**src/rtl/round_timer_ctrl.sv**
```systemverilog
// Round countdown controller: gates the ms tick generator while a round is
// running, folds ms ticks into whole seconds and pulses timeout at zero.
module round_timer_ctrl #(
  parameter int MS_PER_SEC = 1000,
  parameter int SEC_W      = 8
) (
  input  logic             clk,
  input  logic             rst,
  input  logic             start,
  input  logic             pause,
  input  logic             resume,
  input  logic             abort,
  input  logic [SEC_W-1:0] load_secs,
  input  logic             ms_tick,
  output logic             tick_en,
  output logic             tick_clr,
  output logic [SEC_W-1:0] secs_left,
  output logic             timeout,
  output logic             busy,
  output logic             paused
);

  localparam int MS_W = (MS_PER_SEC > 1) ? $clog2(MS_PER_SEC) : 1;
  localparam logic [MS_W-1:0]  MS_LAST = MS_W'(MS_PER_SEC - 1);
  localparam logic [MS_W-1:0]  MS_ONE  = MS_W'(1);
  localparam logic [SEC_W-1:0] SEC_ONE = SEC_W'(1);

  typedef enum logic [1:0] {
    S_IDLE,
    S_RUN,
    S_PAUSED,
    S_DONE
  } state_t;

  state_t           state_q, state_d;
  logic [SEC_W-1:0] secs_q, secs_d;
  logic [MS_W-1:0]  ms_cnt_q, ms_cnt_d;
  logic             tick_en_q, tick_en_d;
  logic             tick_clr_q, tick_clr_d;
  logic             timeout_q, timeout_d;
  logic             busy_q, busy_d;
  logic             paused_q, paused_d;

  // Seconds decrement that saturates at zero instead of wrapping.
  function automatic logic [SEC_W-1:0] sat_dec(input logic [SEC_W-1:0] v);
    return (v == '0) ? '0 : (v - SEC_ONE);
  endfunction

  // Next-state and next-output decode in command priority order.
  always_comb begin
    state_d    = state_q;
    secs_d     = secs_q;
    ms_cnt_d   = ms_cnt_q;
    tick_clr_d = 1'b0;
    timeout_d  = 1'b0;

    if (abort) begin
      state_d  = S_IDLE;
      secs_d   = '0;
      ms_cnt_d = '0;
    end else if (start && (state_q == S_IDLE || state_q == S_DONE)) begin
      ms_cnt_d = '0;
      if (load_secs != '0) begin
        state_d    = S_RUN;
        secs_d     = load_secs;
        tick_clr_d = 1'b1;
      end else begin
        state_d   = S_DONE;
        secs_d    = '0;
        timeout_d = 1'b1;
      end
    end else begin
      case (state_q)
        S_RUN: begin
          // A tick arriving with pause is still counted; expiry beats pause.
          if (ms_tick) begin
            if (ms_cnt_q != MS_LAST) begin
              ms_cnt_d = ms_cnt_q + MS_ONE;
            end else begin
              ms_cnt_d = '0;
              secs_d   = sat_dec(secs_q);
              if (secs_q == SEC_ONE) begin
                state_d   = S_DONE;
                timeout_d = 1'b1;
              end
            end
          end
          if (pause && state_d == S_RUN) begin
            state_d = S_PAUSED;
          end
        end
        S_PAUSED: begin
          if (resume) begin
            state_d = S_RUN;
          end
        end
        default: begin
          state_d = state_q;
        end
      endcase
    end

    tick_en_d = (state_d == S_RUN);
    busy_d    = (state_d == S_RUN) || (state_d == S_PAUSED);
    paused_d  = (state_d == S_PAUSED);
  end

  // State, counters and registered outputs.
  always_ff @(posedge clk) begin
    if (rst) begin
      state_q    <= S_IDLE;
      secs_q     <= '0;
      ms_cnt_q   <= '0;
      tick_en_q  <= 1'b0;
      tick_clr_q <= 1'b0;
      timeout_q  <= 1'b0;
      busy_q     <= 1'b0;
      paused_q   <= 1'b0;
    end else begin
      state_q    <= state_d;
      secs_q     <= secs_d;
      ms_cnt_q   <= ms_cnt_d;
      tick_en_q  <= tick_en_d;
      tick_clr_q <= tick_clr_d;
      timeout_q  <= timeout_d;
      busy_q     <= busy_d;
      paused_q   <= paused_d;
    end
  end

  assign tick_en   = tick_en_q;
  assign tick_clr  = tick_clr_q;
  assign secs_left = secs_q;
  assign timeout   = timeout_q;
  assign busy      = busy_q;
  assign paused    = paused_q;

endmodule

```
**config.mk**
```make
export PLATFORM = ihp-sg13g2
export DESIGN_NAME = round_timer_ctrl
export DESIGN_NICKNAME = d
export VERILOG_FILES = /design/src/rtl/round_timer_ctrl.sv
export SDC_FILE = /design/constraint.sdc
export NUM_CORES = 1
export LEC_CHECK = 0
export BUFFER_PORTS_ARGS = -buffer_cell sg13g2_buf_2
export CORE_MARGIN = 17
export CORE_UTILIZATION = 50
export DETAILED_ROUTE_END_ITERATION = 8
export GPL_TIMING_DRIVEN = 1
export HOLD_SLACK_MARGIN = 0.12
export PLACE_DENSITY = 0.87
export SLEW_MARGIN = 0
export SYNTH_ARGS = -nofsm -noshare
export SYNTH_HDL_FRONTEND = slang
export SYNTH_SLANG_ARGS = --single-unit
```
**constraint.sdc**
```tcl
create_clock -name clk -period 1.3 [get_ports clk]
set_clock_uncertainty 0.05 [all_clocks]
set_input_delay 0.065 -clock clk [delete_from_list [all_inputs] [get_ports clk]]
set_output_delay 0.065 -clock clk [all_outputs]
set_load 0.02 [all_outputs]
```
==> metrics.md, run 1 <==
| Metric | Value |
|---|---|
| Status | completed |
| Starting density of the core | 52.6% |
| CP max FO | 7 |
| Worst-skew pair later-pin latency | 0.20 ns |
| Psw | 251 uW |
| CP arrival | 1.26 ns |
| Final Max Slew Viols | 0 |
| Max cap viols | 0 |
| Hold Crit Depth | 6 |
| Router iterations before antenna repair | 4 |
| Global-route wire length before repair | 8490 um |
| Die Width | 105 um |
| Drt drc | 0 |
| Tot Pwr | 1.53 mW |
| Netlist cell types | 29 |
| Yosys warnings | 1 |
| Top_reg_cell synth | dfrbpq_1 |
| Worst path bufs/invs | 5 |
| DP Cell Count | 227 |
| Max VDD drop | 4.30 mV |
| Reg area | 1230 um2 |
| H-Tree Depth | 2 |
| FP Rows | 18 |
| Vias per inst | 5.39 |
| Buffers on Ports | 27 |
| CP Class | input port to flip-flop |
| Internal power | 1.28 mW |
| RR Endpoint | secs_left[0] |
| Sw Ratio | 16.4% |
| Combinational fraction of design power | 10.3% |
| Hold Crit Class | input port to flip-flop |
| Layout Nets | 267 |
| Final Instance Count excl. Fillers | 253 |
| Slowest stage delay, CP | 0.37 ns |
| Die ar. | 11000 um2 |
| Gr ovfl total | 0 |
| Slowest-stage cell, CP | dlygate4sd3_1 |
| Die Y | 105 um |
| Detail Route Antenna Nets | 0 |
| Mapped Avg Cell Area | 15.8 um2 |
| Critical-path cell list | dlygate4sd3_1 > buf_8 > nand3b_1 > buf_1 > nor4_2 > buf_4 > buf_1 > a22oi_1 > a21oi_1 |
| Fmax | 806 MHz |
| Post-Syn Area | 2510 um2 |
| Largest net degree at the start of global routing | 9 |
| Crit path from | ms_tick |
| Top cells by count, synth | 25 x dfrbpq_1, 24 x nor2_1, 18 x nand2_1 |
| Seq/Total Area, Yosys | 48.8% |
| Cell Pwr Density | 447 nW/um2 |
| R2R setup slack | 0.08 ns |
| Post-synth top area share | 48.8% |
| Tcrit/Tclk final | 95.4% |
| Clk pwr share | 20.2% |
| FF+latch count, synth | 25 |
| Layout cell share with drive strength beyond 1 | 16.2% |
| TritonCTS buffer count | 5 |
| Number of global-route vias before repair | 1371 |
| Root Buffer Master | buf_4 |
| Most frequent cell on the critical path | buf_1 |
| Post-route setup slack | 0.0598 ns |
| Layout area overhead | 36.7% |
| Vias | 1363 |
| CTS tree | done |
| Most common cell in the synthesized netlist | dfrbpq_1 |
| Synth area leader | dfrbpq_1 |
| Critical Path End Type | flip-flop |
| Worst Setup EP | secs_left[0] |
| Max Buffers Root-to-Sink | 2 |
| Initial antenna violation count | 0 |
| RD Place Congestion | 0.517 |
| Util after Layout | 71.9% |
| Reg power frac | 69.5% |
| Dpl hpwl | 3690 um |
| N_diodes | 0 |
| Final Hold Viols | 0 |
| Top cells by area, synth | dfrbpq_1 49%, nor2_1 6.9%, nand2_1 5.2% |
| Wirelength per Cell | 19.7 um |
| Worst Hold Launch | resume |
| Clk pin slew, worst setup/hold paths | 0.04 ns |
| Worst slack at placement | 0.0559 ns |
| Core ar. | 4770 um2 |
| Levels on crit path | 9 |
| Reg2Reg Launch Point | ms_cnt_q[4] |
| CP delay by family, top | buffers and inverters |
| # IOs | 28 |
| Final setup viols | 0 |
| Multi-input gate area | 1240 um2 |
| GRT Overall Usage | 6.93% |
| Reg2Reg Depth | 7 |
| Actual slew at the worst max-slew pin | 0.235 ns |
| Crit path required time | 1.31 ns |
| Leak | 102 nW |
| CTS sink cnt | 25 |
| Startpoint class of the critical path | input port |
| Max-fanout violation count | 0 |
| WL final | 4980 um |
| Slew HR | 90.6% |
| Mapped Cells | 159 |
| Fin crit period | 1.24 ns |
| TAP cells | 0 |
| Fillers | 229 |
| Iter 0 DRT Violations | 57 |
## worst min-delay path by stage
stage,end
floorplan,secs_left[7]
global placement,secs_left[7]
detailed placement,secs_left[7]
CTS,paused
global route,paused
finish,paused
## registers in the layout, indices dropped and copies added (netlist names)
name and count:
timeout 1, state_q 2, tick_en 1, tick_clr 1
paused 1, busy 1, secs_left 8, ms_cnt_q 10
## cell families (layout without fill, tap and decap cells)
logic type,Yosys count,count (layout),synth area share [%]
AO/OA/AOI/OAI,27,27,10.8
XOR/XNOR,11,11,6.37
buffers and inverters,7,77,1.95
flip-flops,25,25,48.8
other,1,25,0.289
AND/OR/NAND/NOR,88,88,31.8
## power groups by stage
stage / logic (mW) / registers [mW] / clock network (mW)
after floorplan: 0.0692 / 1.08 / 0
after global placement: 0.123 / 1.08 / 0
after detailed placement: 0.125 / 1.08 / 0
after CTS: 0.150 / 1.06 / 0.318
after global routing: 0.176 / 1.06 / 0.348
final: 0.158 / 1.06 / 0.309
## layer usage
layer   vias to the layer above  GRT usage (%)  wire [um]
Metal1                      740              -          -
Metal2                      586           18.9       2920
Metal3                       37           9.95       1930
Metal4                        0              0        133
Metal5                        -              0          0
## placed cells by master, fill, tap and decap left out, types with 2 or more instances in the layout
cell           Yosys  layout
nor2_1            24      24
nand2b_1           6       6
and3_1             2       2
nand3_1            8       8
or2_1              2       2
nor4_2             2       2
inv_1              5       8
nand2_1           18      17
tiehi              1      25
xnor2_1            4       4
a22oi_1            6       6
nor3_1             3       2
buf_2              0      28
buf_1              1      20
o21ai_1            5       5
xor2_1             7       7
nor2b_1            2       2
and2_1             6       6
nand4_1            4       4
buf_4              1       6
a21oi_1           13      13
a221oi_1           2       2
nand3b_1           3       3
nor4_1             4       4
dfrbpq_1          25      24
dlygate4sd3_1      0      14
## area by class of cell
class | instances | area share [%]
Timing Repair Buffer | 64 | 19.4
Clock buffer | 5 | 2.12
Clock inverter | 3 | 0.476
Sequential cell | 25 | 35.8
Tie cell | 25 | 5.29
Multi-Input combinational cell | 126 | 36.1
Inverter | 5 | 0.794
## per-stage QoR
stage,instance area (um2),TNS [ns],hold WS (ns)
finish,3430,0,0.246
global route,3430,-0.111,0.269
CTS,3360,0,0.256
detailed placement,3050,0,0.211
global placement,3050,0,0.209
floorplan,2680,0,0.125
## worst reg2reg max path, stage delays in order, from the launching register on
cell	delay (ns)
dfrbpq_1	0.21
nand3b_1	0.14
or2_1	0.15
nor4_2	0.15
buf_4	0.15
buf_1	0.10
a22oi_1	0.08
a21oi_1	0.08
## repair_timing
item | in CTS | in global routing
setup buffers | 0 | 4
gates resized for setup | 0 | 5
endpoints found under the hold margin | 17 | 0
setup endpoints to repair | 0 | 14
hold buffers | 14 | 0
Note: power is estimated with default switching activity, not from simulation.
==> inputs of run 2 (changes only) <==
--- a/config.mk
+++ b/config.mk
@@ -6,12 +6,13 @@
 export NUM_CORES = 1
 export LEC_CHECK = 0
 export BUFFER_PORTS_ARGS = -buffer_cell sg13g2_buf_2
+export CORE_ASPECT_RATIO = 1.25
 export CORE_MARGIN = 17
 export CORE_UTILIZATION = 50
 export DETAILED_ROUTE_END_ITERATION = 8
 export GPL_TIMING_DRIVEN = 1
 export HOLD_SLACK_MARGIN = 0.12
-export PLACE_DENSITY = 0.87
+export PLACE_DENSITY = 0.77
 export SLEW_MARGIN = 0
 export SYNTH_ARGS = -nofsm -noshare
 export SYNTH_HDL_FRONTEND = slang
==> constraint.sdc (replaced) <==
create_clock -name clk -period 1 [get_ports clk]
set_clock_uncertainty 0.05 [all_clocks]
set_input_delay 0.05 -clock clk [delete_from_list [all_inputs] [get_ports clk]]
set_output_delay 0.05 -clock clk [all_outputs]
set_load 0.02 [all_outputs]
==> run 2 against run 1 <==
- via count up 20%
- die area is 0.28% higher
- flip-flop and latch count is the same
- cell count increased by 17%
- combinational power grew 51%
- utilization increased by 9.8 points
- worst setup slack got worse by 0.31 ns
- routed wire length rose by 19%
- sequential share of layout area decreased by 3.6 points
- sequential power increased by 30%
- the run now ends with setup timing unresolved
==> metrics.md, run 2 (synthesized netlist as in run 1, its figures left out) <==
| Metric | Value |
|---|---|
| Status | finished, violations left |
| Failing checks | setup timing |
| Die Y | 113 um (+8.0%) |
| Most frequent cells in the layout | 54 x buf_1, 34 x buf_2, 25 x tiehi |
| Max VDD drop | 4.97 mV (+16%) |
| Die Width | 97.3 um (-7.1%) |
| Max cap viols | 0 (unchanged) |
| Actual slew at the worst max-slew pin | 0.224 ns (-0.0109 ns) |
| Fillers | 181 (-21%) |
| Fmax | 803 MHz |
| Cell Pwr Density | 524 nW/um2 (+17%) |
| Final Instance Count excl. Fillers | 295 (+17%) |
| R2R setup slack | -0.25 ns (-0.33 ns) |
| Post-DP Area | 3380 um2 (+11%) |
| Buffers on Ports | 27 (unchanged) |
| Iter 0 DRT Violations | 156 (+170%) |
| TAP cells | 0 (unchanged) |
| Max Buffers Root-to-Sink | 2 (unchanged) |
| Final hold slack | 0.147 ns (-0.0996 ns) |
| Commonest non-fill, non-tap cell in the layout | buf_1 |
| Critical Path End Type | flip-flop |
| Hold Crit Depth | 5 (-1) |
| Fin area | 3880 um2 (+13%) |
| Global-route wire length before repair | 8770 um (+3.3%) |
| CP max FO | 6 (-1) |
| CP Class | flip-flop to flip-flop |
| Largest net degree at the start of global routing | 9 (unchanged) |
| Gr ovfl total | 0 (unchanged) |
| Layout cell share with drive strength beyond 1 | 27.8% (+12 points) |
| Layout area overhead | 54.8% |
| Reg2Reg Depth | 7 (unchanged) |
| Vias | 1641 (+20%) |
| Layout Nets | 309 (+16%) |
| DP Cell Count | 265 (+17%) |
| RSZ-0062 raised after global routing | true |
| Largest register FFs | 10 (unchanged) |
| Number of global-route vias before repair | 1492 (+8.8%) |
| Router iterations before antenna repair | 4 (unchanged) |
| Reg2Reg Launch Point | ms_cnt_q[4] |
| FP Rows | 20 (+2) |
| CP arrival | 1.28 ns (+0.02 ns) |
| Tcrit/Tclk final | 125% |
| GRT Overall Usage | 7.28% (+0.35 points) |
| WL final | 5920 um (+19%) |
| CTS tree | done |
| Max-fanout violation count | 0 (unchanged) |
| Final Hold Viols | 0 (unchanged) |
| Vias per inst | 5.56 (+3.3%) |
| Final Max Slew Viols | 0 (unchanged) |
| H-Tree Depth | 2 (unchanged) |
| Wirelength per Cell | 20.1 um (+1.9%) |
| Hold Crit Class | input port to flip-flop |
| RD Place Congestion | 0.547 (+5.8%) |
| Initial antenna violation count | 0 (unchanged) |
| Drt drc | 0 (unchanged) |
| TritonCTS buffer count | 5 (unchanged) |
| Crit path required time | 1.03 ns (-0.28 ns) |
| Leak | 84.8 nW (-17%) |
| Clk pin slew, worst setup/hold paths | 0.05 ns (about the same) |
| Die ar. | 11000 um2 (+0.28%) |
| Dpl hpwl | 4250 um (+15%) |
| Core ar. | 4750 um2 (-0.30%) |
| Fin crit period | 1.25 ns |
| Root Buffer Master | buf_4 |
| Slew HR | 91.1% (+0.44 points) |
| Final setup viols | 21 (+21) |
| Startpoint class of the critical path | flip-flop |
| Worst-skew pair later-pin latency | 0.20 ns (about the same) |
| Largest Register | ms_cnt_q |
| Post-route setup slack | -0.246 ns (-0.306 ns) |
| Detail Route Antenna Nets | 0 (unchanged) |
| Tot Pwr | 2.03 mW (+33%) |
| N_diodes | 0 (unchanged) |
| Starting density of the core | 52.7% (+0.16 points) |
| RR Endpoint | secs_left[1] |
| CTS sink cnt | 25 (unchanged) |
| Worst Hold Launch | pause |
| Worst slack at placement | -0.182 ns (-0.238 ns) |
| # IOs | 28 (unchanged) |
| Hold path endpoint | tick_en |
==> run 2: changes by cell type in the layout (fill, tap and decap cells not counted), sizes merged <==
cell / previous run / this run
buf: 55 / 100
dlygate4sd3: 14 / 11
==> run 2: what timing repair did <==
item	in CTS	in global routing
pin swaps	10	24
hold buffers	11	0
endpoints found under the setup margin	22	24
hold endpoints to repair	15	0
resized for setup	8	25
setup buffers	5	8
==> run 2: worst max path at each step <==
stage	start	to	slack, ns	cells past startpoint
detailed placement	ms_cnt_q[7]	secs_left[1]	-0.18	7
CTS	ms_cnt_q[5]	secs_left[1]	-0.16	7
global route	ms_cnt_q[9]	secs_left[5]	-0.29	7
finish	ms_cnt_q[4]	secs_left[1]	-0.25	7
floorplan	ms_cnt_q[7]	secs_left[1]	-0.15	6
global placement	state_q[0]	secs_left[1]	-0.13	7
==> run 2: routing by layer <==
layer	track usage, %	part of all wire [%]	wire, um	vias to the layer above
Metal1	-	-	-	823
Metal2	21.2	57	3360	747
Metal3	9.59	37	2180	71
Metal4	0	6.4	376	0
Metal5	0	0	0	-
==> run 2: metrics by stage <==
stage | util [%] | TNS [ns]
4_1_cts | 77.8 | -2.11
3_3_place_gp | 71.0 | -1.65
6_report | 81.6 | -3.16
5_1_grt | 81.6 | -4.52
2_1_floorplan | - | -1.23
3_5_place_dp | 71.0 | -2.31
==> run 2: layout make-up <==
type                       instances  area, um2  share of cell area, %
tie                               25        181                   4.68
inverter                           5       29.0                  0.748
clock inverter                     3       16.3                  0.421
clock buffer                       5       72.6                   1.87
multi-input combinational        126       1320                   33.9
sequential                        25       1250                   32.2
timing repair buffer             106       1020                   26.2
==> run 2: worst max-delay path, cell delays in order (launching register included) <==
cell and delay [ns]:
dfrbpq_1 0.18, nand3b_1 0.19, or2_1 0.17, nor4_2 0.12, buf_4 0.16, nor2_2 0.06, a221oi_1 0.14, nor2_1 0.06
==> run 2: power breakdown <==
part | internal (mW) | total (mW) | switching (mW)
Sequential | 1.38 | 1.38 | 0.00651
Clock | 0.194 | 0.412 | 0.218
Combinational | 0.116 | 0.239 | 0.123
Total | 1.68 | 2.03 | 0.348
==> inputs of run 3 (changes only) <==
==> config.mk (replaced) <==
export PLATFORM = ihp-sg13g2
export DESIGN_NAME = round_timer_ctrl
export DESIGN_NICKNAME = d
export VERILOG_FILES = /design/src/rtl/round_timer_ctrl.sv
export SDC_FILE = /design/constraint.sdc
export NUM_CORES = 1
export LEC_CHECK = 0
export CORE_MARGIN = 17
export CORE_UTILIZATION = 61
export DETAILED_ROUTE_END_ITERATION = 8
export DONT_BUFFER_PORTS = 1
export GPL_TIMING_DRIVEN = 1
export HOLD_SLACK_MARGIN = 0.12
export PLACE_DENSITY = 0.8
export SLEW_MARGIN = 0
export SYNTH_ARGS = -nofsm -noshare
export SYNTH_HDL_FRONTEND = slang
export SYNTH_SLANG_ARGS = --single-unit
==> constraint.sdc (replaced) <==
create_clock -name clk -period 1.3 [get_ports clk]
set_clock_uncertainty 0.05 [all_clocks]
set_input_delay 0.065 -clock clk [delete_from_list [all_inputs] [get_ports clk]]
set_output_delay 0.065 -clock clk [all_outputs]
set_load 0.02 [all_outputs]
==> run 3 against run 2 <==
- cell count fell by 20%
- global-route usage rose by 0.61 points
- non-clock buffer count fell by 59
- sequential share of layout area rose by 5.6 points
- count of clock-buffer cells in the layout did not move
- sequential power fell by 23%
- via count fell by 18%
- the run now ends clean
- first-iteration DRC count rose by 12%
- combinational power fell by 40%
- flip-flop and latch count did not move
==> metrics.md, run 3 (synthesized netlist as in run 1, its figures left out) <==
| Metric | Value |
|---|---|
| Crit path from | rst |
| Hold Crit Class | input port to flip-flop |
| Worst Hold Launch | ms_tick |
| Layer with the highest usage | Metal2 |
| N_diodes | 0 (unchanged) |
| Die Y | 98.1 um (-13%) |
| Core ar. | 3830 um2 (-19%) |
| Starting density of the core | 65.4% (+13 points) |
| Largest register FFs | 10 (unchanged) |
| Hold path endpoint | secs_left[1] |
| Iter 0 DRT Violations | 174 (+12%) |
| WL final | 4980 um (-16%) |
| Post-route setup slack | 0.0785 ns (+0.324 ns) |
| Global-route wire length before repair | 8250 um (-5.9%) |
| Fin area | 3250 um2 (-16%) |
| Post-DP Area | 2810 um2 (-17%) |
| Tcrit/Tclk final | 94.0% |
| Initial antenna violation count | 0 (unchanged) |
| Fin crit period | 1.22 ns |
| Final hold slack | 0.139 ns (-0.00722 ns) |
| Dpl hpwl | 3580 um (-16%) |
| CTS sink cnt | 25 (unchanged) |
| Most frequent cells in the layout | 26 x buf_1, 25 x tiehi, 24 x dfrbpq_1 |
| Gr ovfl total | 0 (unchanged) |
| Buffers on Ports | 0 (-100%) |
| Crit path required time | 1.33 ns (+0.30 ns) |
| Root Buffer Master | buf_2 |
| GRT Overall Usage | 7.90% (+0.61 points) |
| Startpoint class of the critical path | input port |
| Router iterations before antenna repair | 4 (unchanged) |
| Final Instance Count excl. Fillers | 236 (-20%) |
| Max VDD drop | 2.42 mV (-51%) |
| Clk pin slew, worst setup/hold paths | 0.06 ns (about the same) |
| Tot Pwr | 1.44 mW (-29%) |
| Cell Pwr Density | 444 nW/um2 (-15%) |
| Vias per inst | 5.71 (+2.7%) |
| Critical Path End Type | flip-flop |
| CP arrival | 1.25 ns (-0.03 ns) |
| RD Place Congestion | 0.526 (-3.9%) |
| Detail Route Antenna Nets | 0 (unchanged) |
| Fillers | 145 (-20%) |
| Actual slew at the worst max-slew pin | 0.218 ns (-0.00638 ns) |
| Max-fanout violation count | 0 (unchanged) |
| Vias | 1348 (-18%) |
| DP Cell Count | 202 (-24%) |
| Largest net degree at the start of global routing | 9 (unchanged) |
| TAP cells | 0 (unchanged) |
| CP Class | input port to flip-flop |
| Wirelength per Cell | 21.1 um (+5.2%) |
| CTS tree | done |
| Metal2 Track Usage GR | 20.3% (-0.87 points) |
| Layout cell share with drive strength beyond 1 | 8.47% (-19 points) |
| RR Endpoint | paused |
| # IOs | 28 (unchanged) |
| Final Max Slew Viols | 0 (unchanged) |
| Max cap viols | 0 (unchanged) |
| Reg2Reg Depth | 7 (unchanged) |
| Die ar. | 9630 um2 (-13%) |
| CP max FO | 5 (-1) |
| Status | completed |
| Layout Nets | 250 (-19%) |
| Leak | 56.9 nW (-33%) |
| Drt drc | 0 (unchanged) |
| Layout area overhead | 29.5% |
| H-Tree Depth | 2 (unchanged) |
| Max Buffers Root-to-Sink | 2 (unchanged) |
| Worst-skew pair later-pin latency | 0.21 ns (about the same) |
| Hold Crit Depth | 5 (unchanged) |
| Die Width | 98.1 um (+0.80%) |
| Worst slack at placement | 0.0494 ns (+0.231 ns) |
| TritonCTS buffer count | 5 (unchanged) |
| GRT Metal3 Usage | 11.4% (+1.8 points) |
| Reg area | 1230 um2 (-1.7%) |
| Fmax | 819 MHz |
| Slew HR | 91.3% (+0.25 points) |
| FP Rows | 16 (-20%) |
| Final setup viols | 0 (-100%) |
| Final Hold Viols | 0 (unchanged) |
| Grt Metal4 use | 1.24% (+1.2 points) |
| Commonest non-fill, non-tap cell in the layout | buf_1 |
| Number of global-route vias before repair | 1358 (-9.0%) |
| R2R setup slack | 0.08 ns (+0.32 ns) |
| Multi-input gate area | 1250 um2 (-5.0%) |
| Reg2Reg Launch Point | ms_cnt_q[4] |
| Largest Register | ms_cnt_q |
[run 3: changes by cell type in the layout (fill, tap and decap cells not counted), moves of 6 or more]
cell | previous run | this run
buf_2 | 34 | 9
dfrbpq_2 | 13 | 1
nand2_1 | 11 | 17
nand2_2 | 7 | 1
buf_1 | 54 | 26
dfrbpq_1 | 12 | 24
buf_4 | 8 | 1
[run 3: area by class of cell]
class,instances,share of cell area [%]
Multi-Input combinational cell,126,38.5
Clock inverter,3,0.503
Tie cell,25,5.59
Clock buffer,5,1.40
Sequential cell,25,37.8
Timing Repair Buffer,47,15.4
Inverter,5,0.838
[run 3: how the worst max path moves through the flow]
stage | endpoint | slack (ns) | depth (start not counted)
floorplan | secs_left[1] | 0.09 | 6
global placement | secs_left[4] | 0.07 | 6
detailed placement | secs_left[1] | 0.05 | 6
CTS | secs_left[1] | 0.03 | 6
global route | secs_left[1] | -0.006 | 8
finish | ms_cnt_q[6] | 0.08 | 6
[run 3: worst max-delay path: stages]
cell           delay [ns]
dlygate4sd3_1        0.38
nor2_1               0.07
dlygate4sd3_1        0.41
nand2_1              0.08
nand2b_2             0.16
nor2_1               0.09
[run 3: timing repair]
action	4_1_cts	5_1_grt
resized for setup	0	10
setup buffers	0	10
endpoints found under the hold margin	20	0
endpoints found under the setup margin	0	17
hold buffers	16	0
[run 3: power by group]
group	total, mW	internal (mW)	switching [mW]
registers	1.06	1.05	0.0110
logic	0.143	0.0664	0.0762
clock network	0.239	0.0842	0.155
total	1.44	1.20	0.243
[run 3: per-layer routing]
layer	share of wire [%]	routed length, um
Metal2	50	2470
Metal3	41	2070
Metal4	9.0	446
Metal5	0	0
[run 3: metrics by stage]
step | setup TNS, ns | utilization [%]
after global routing | -0.00623 | 84.8
final | 0 | 84.8
after CTS | 0 | 81.8
after floorplan | 0 | -
after global placement | 0 | 73.4
after detailed placement | 0 | 73.4
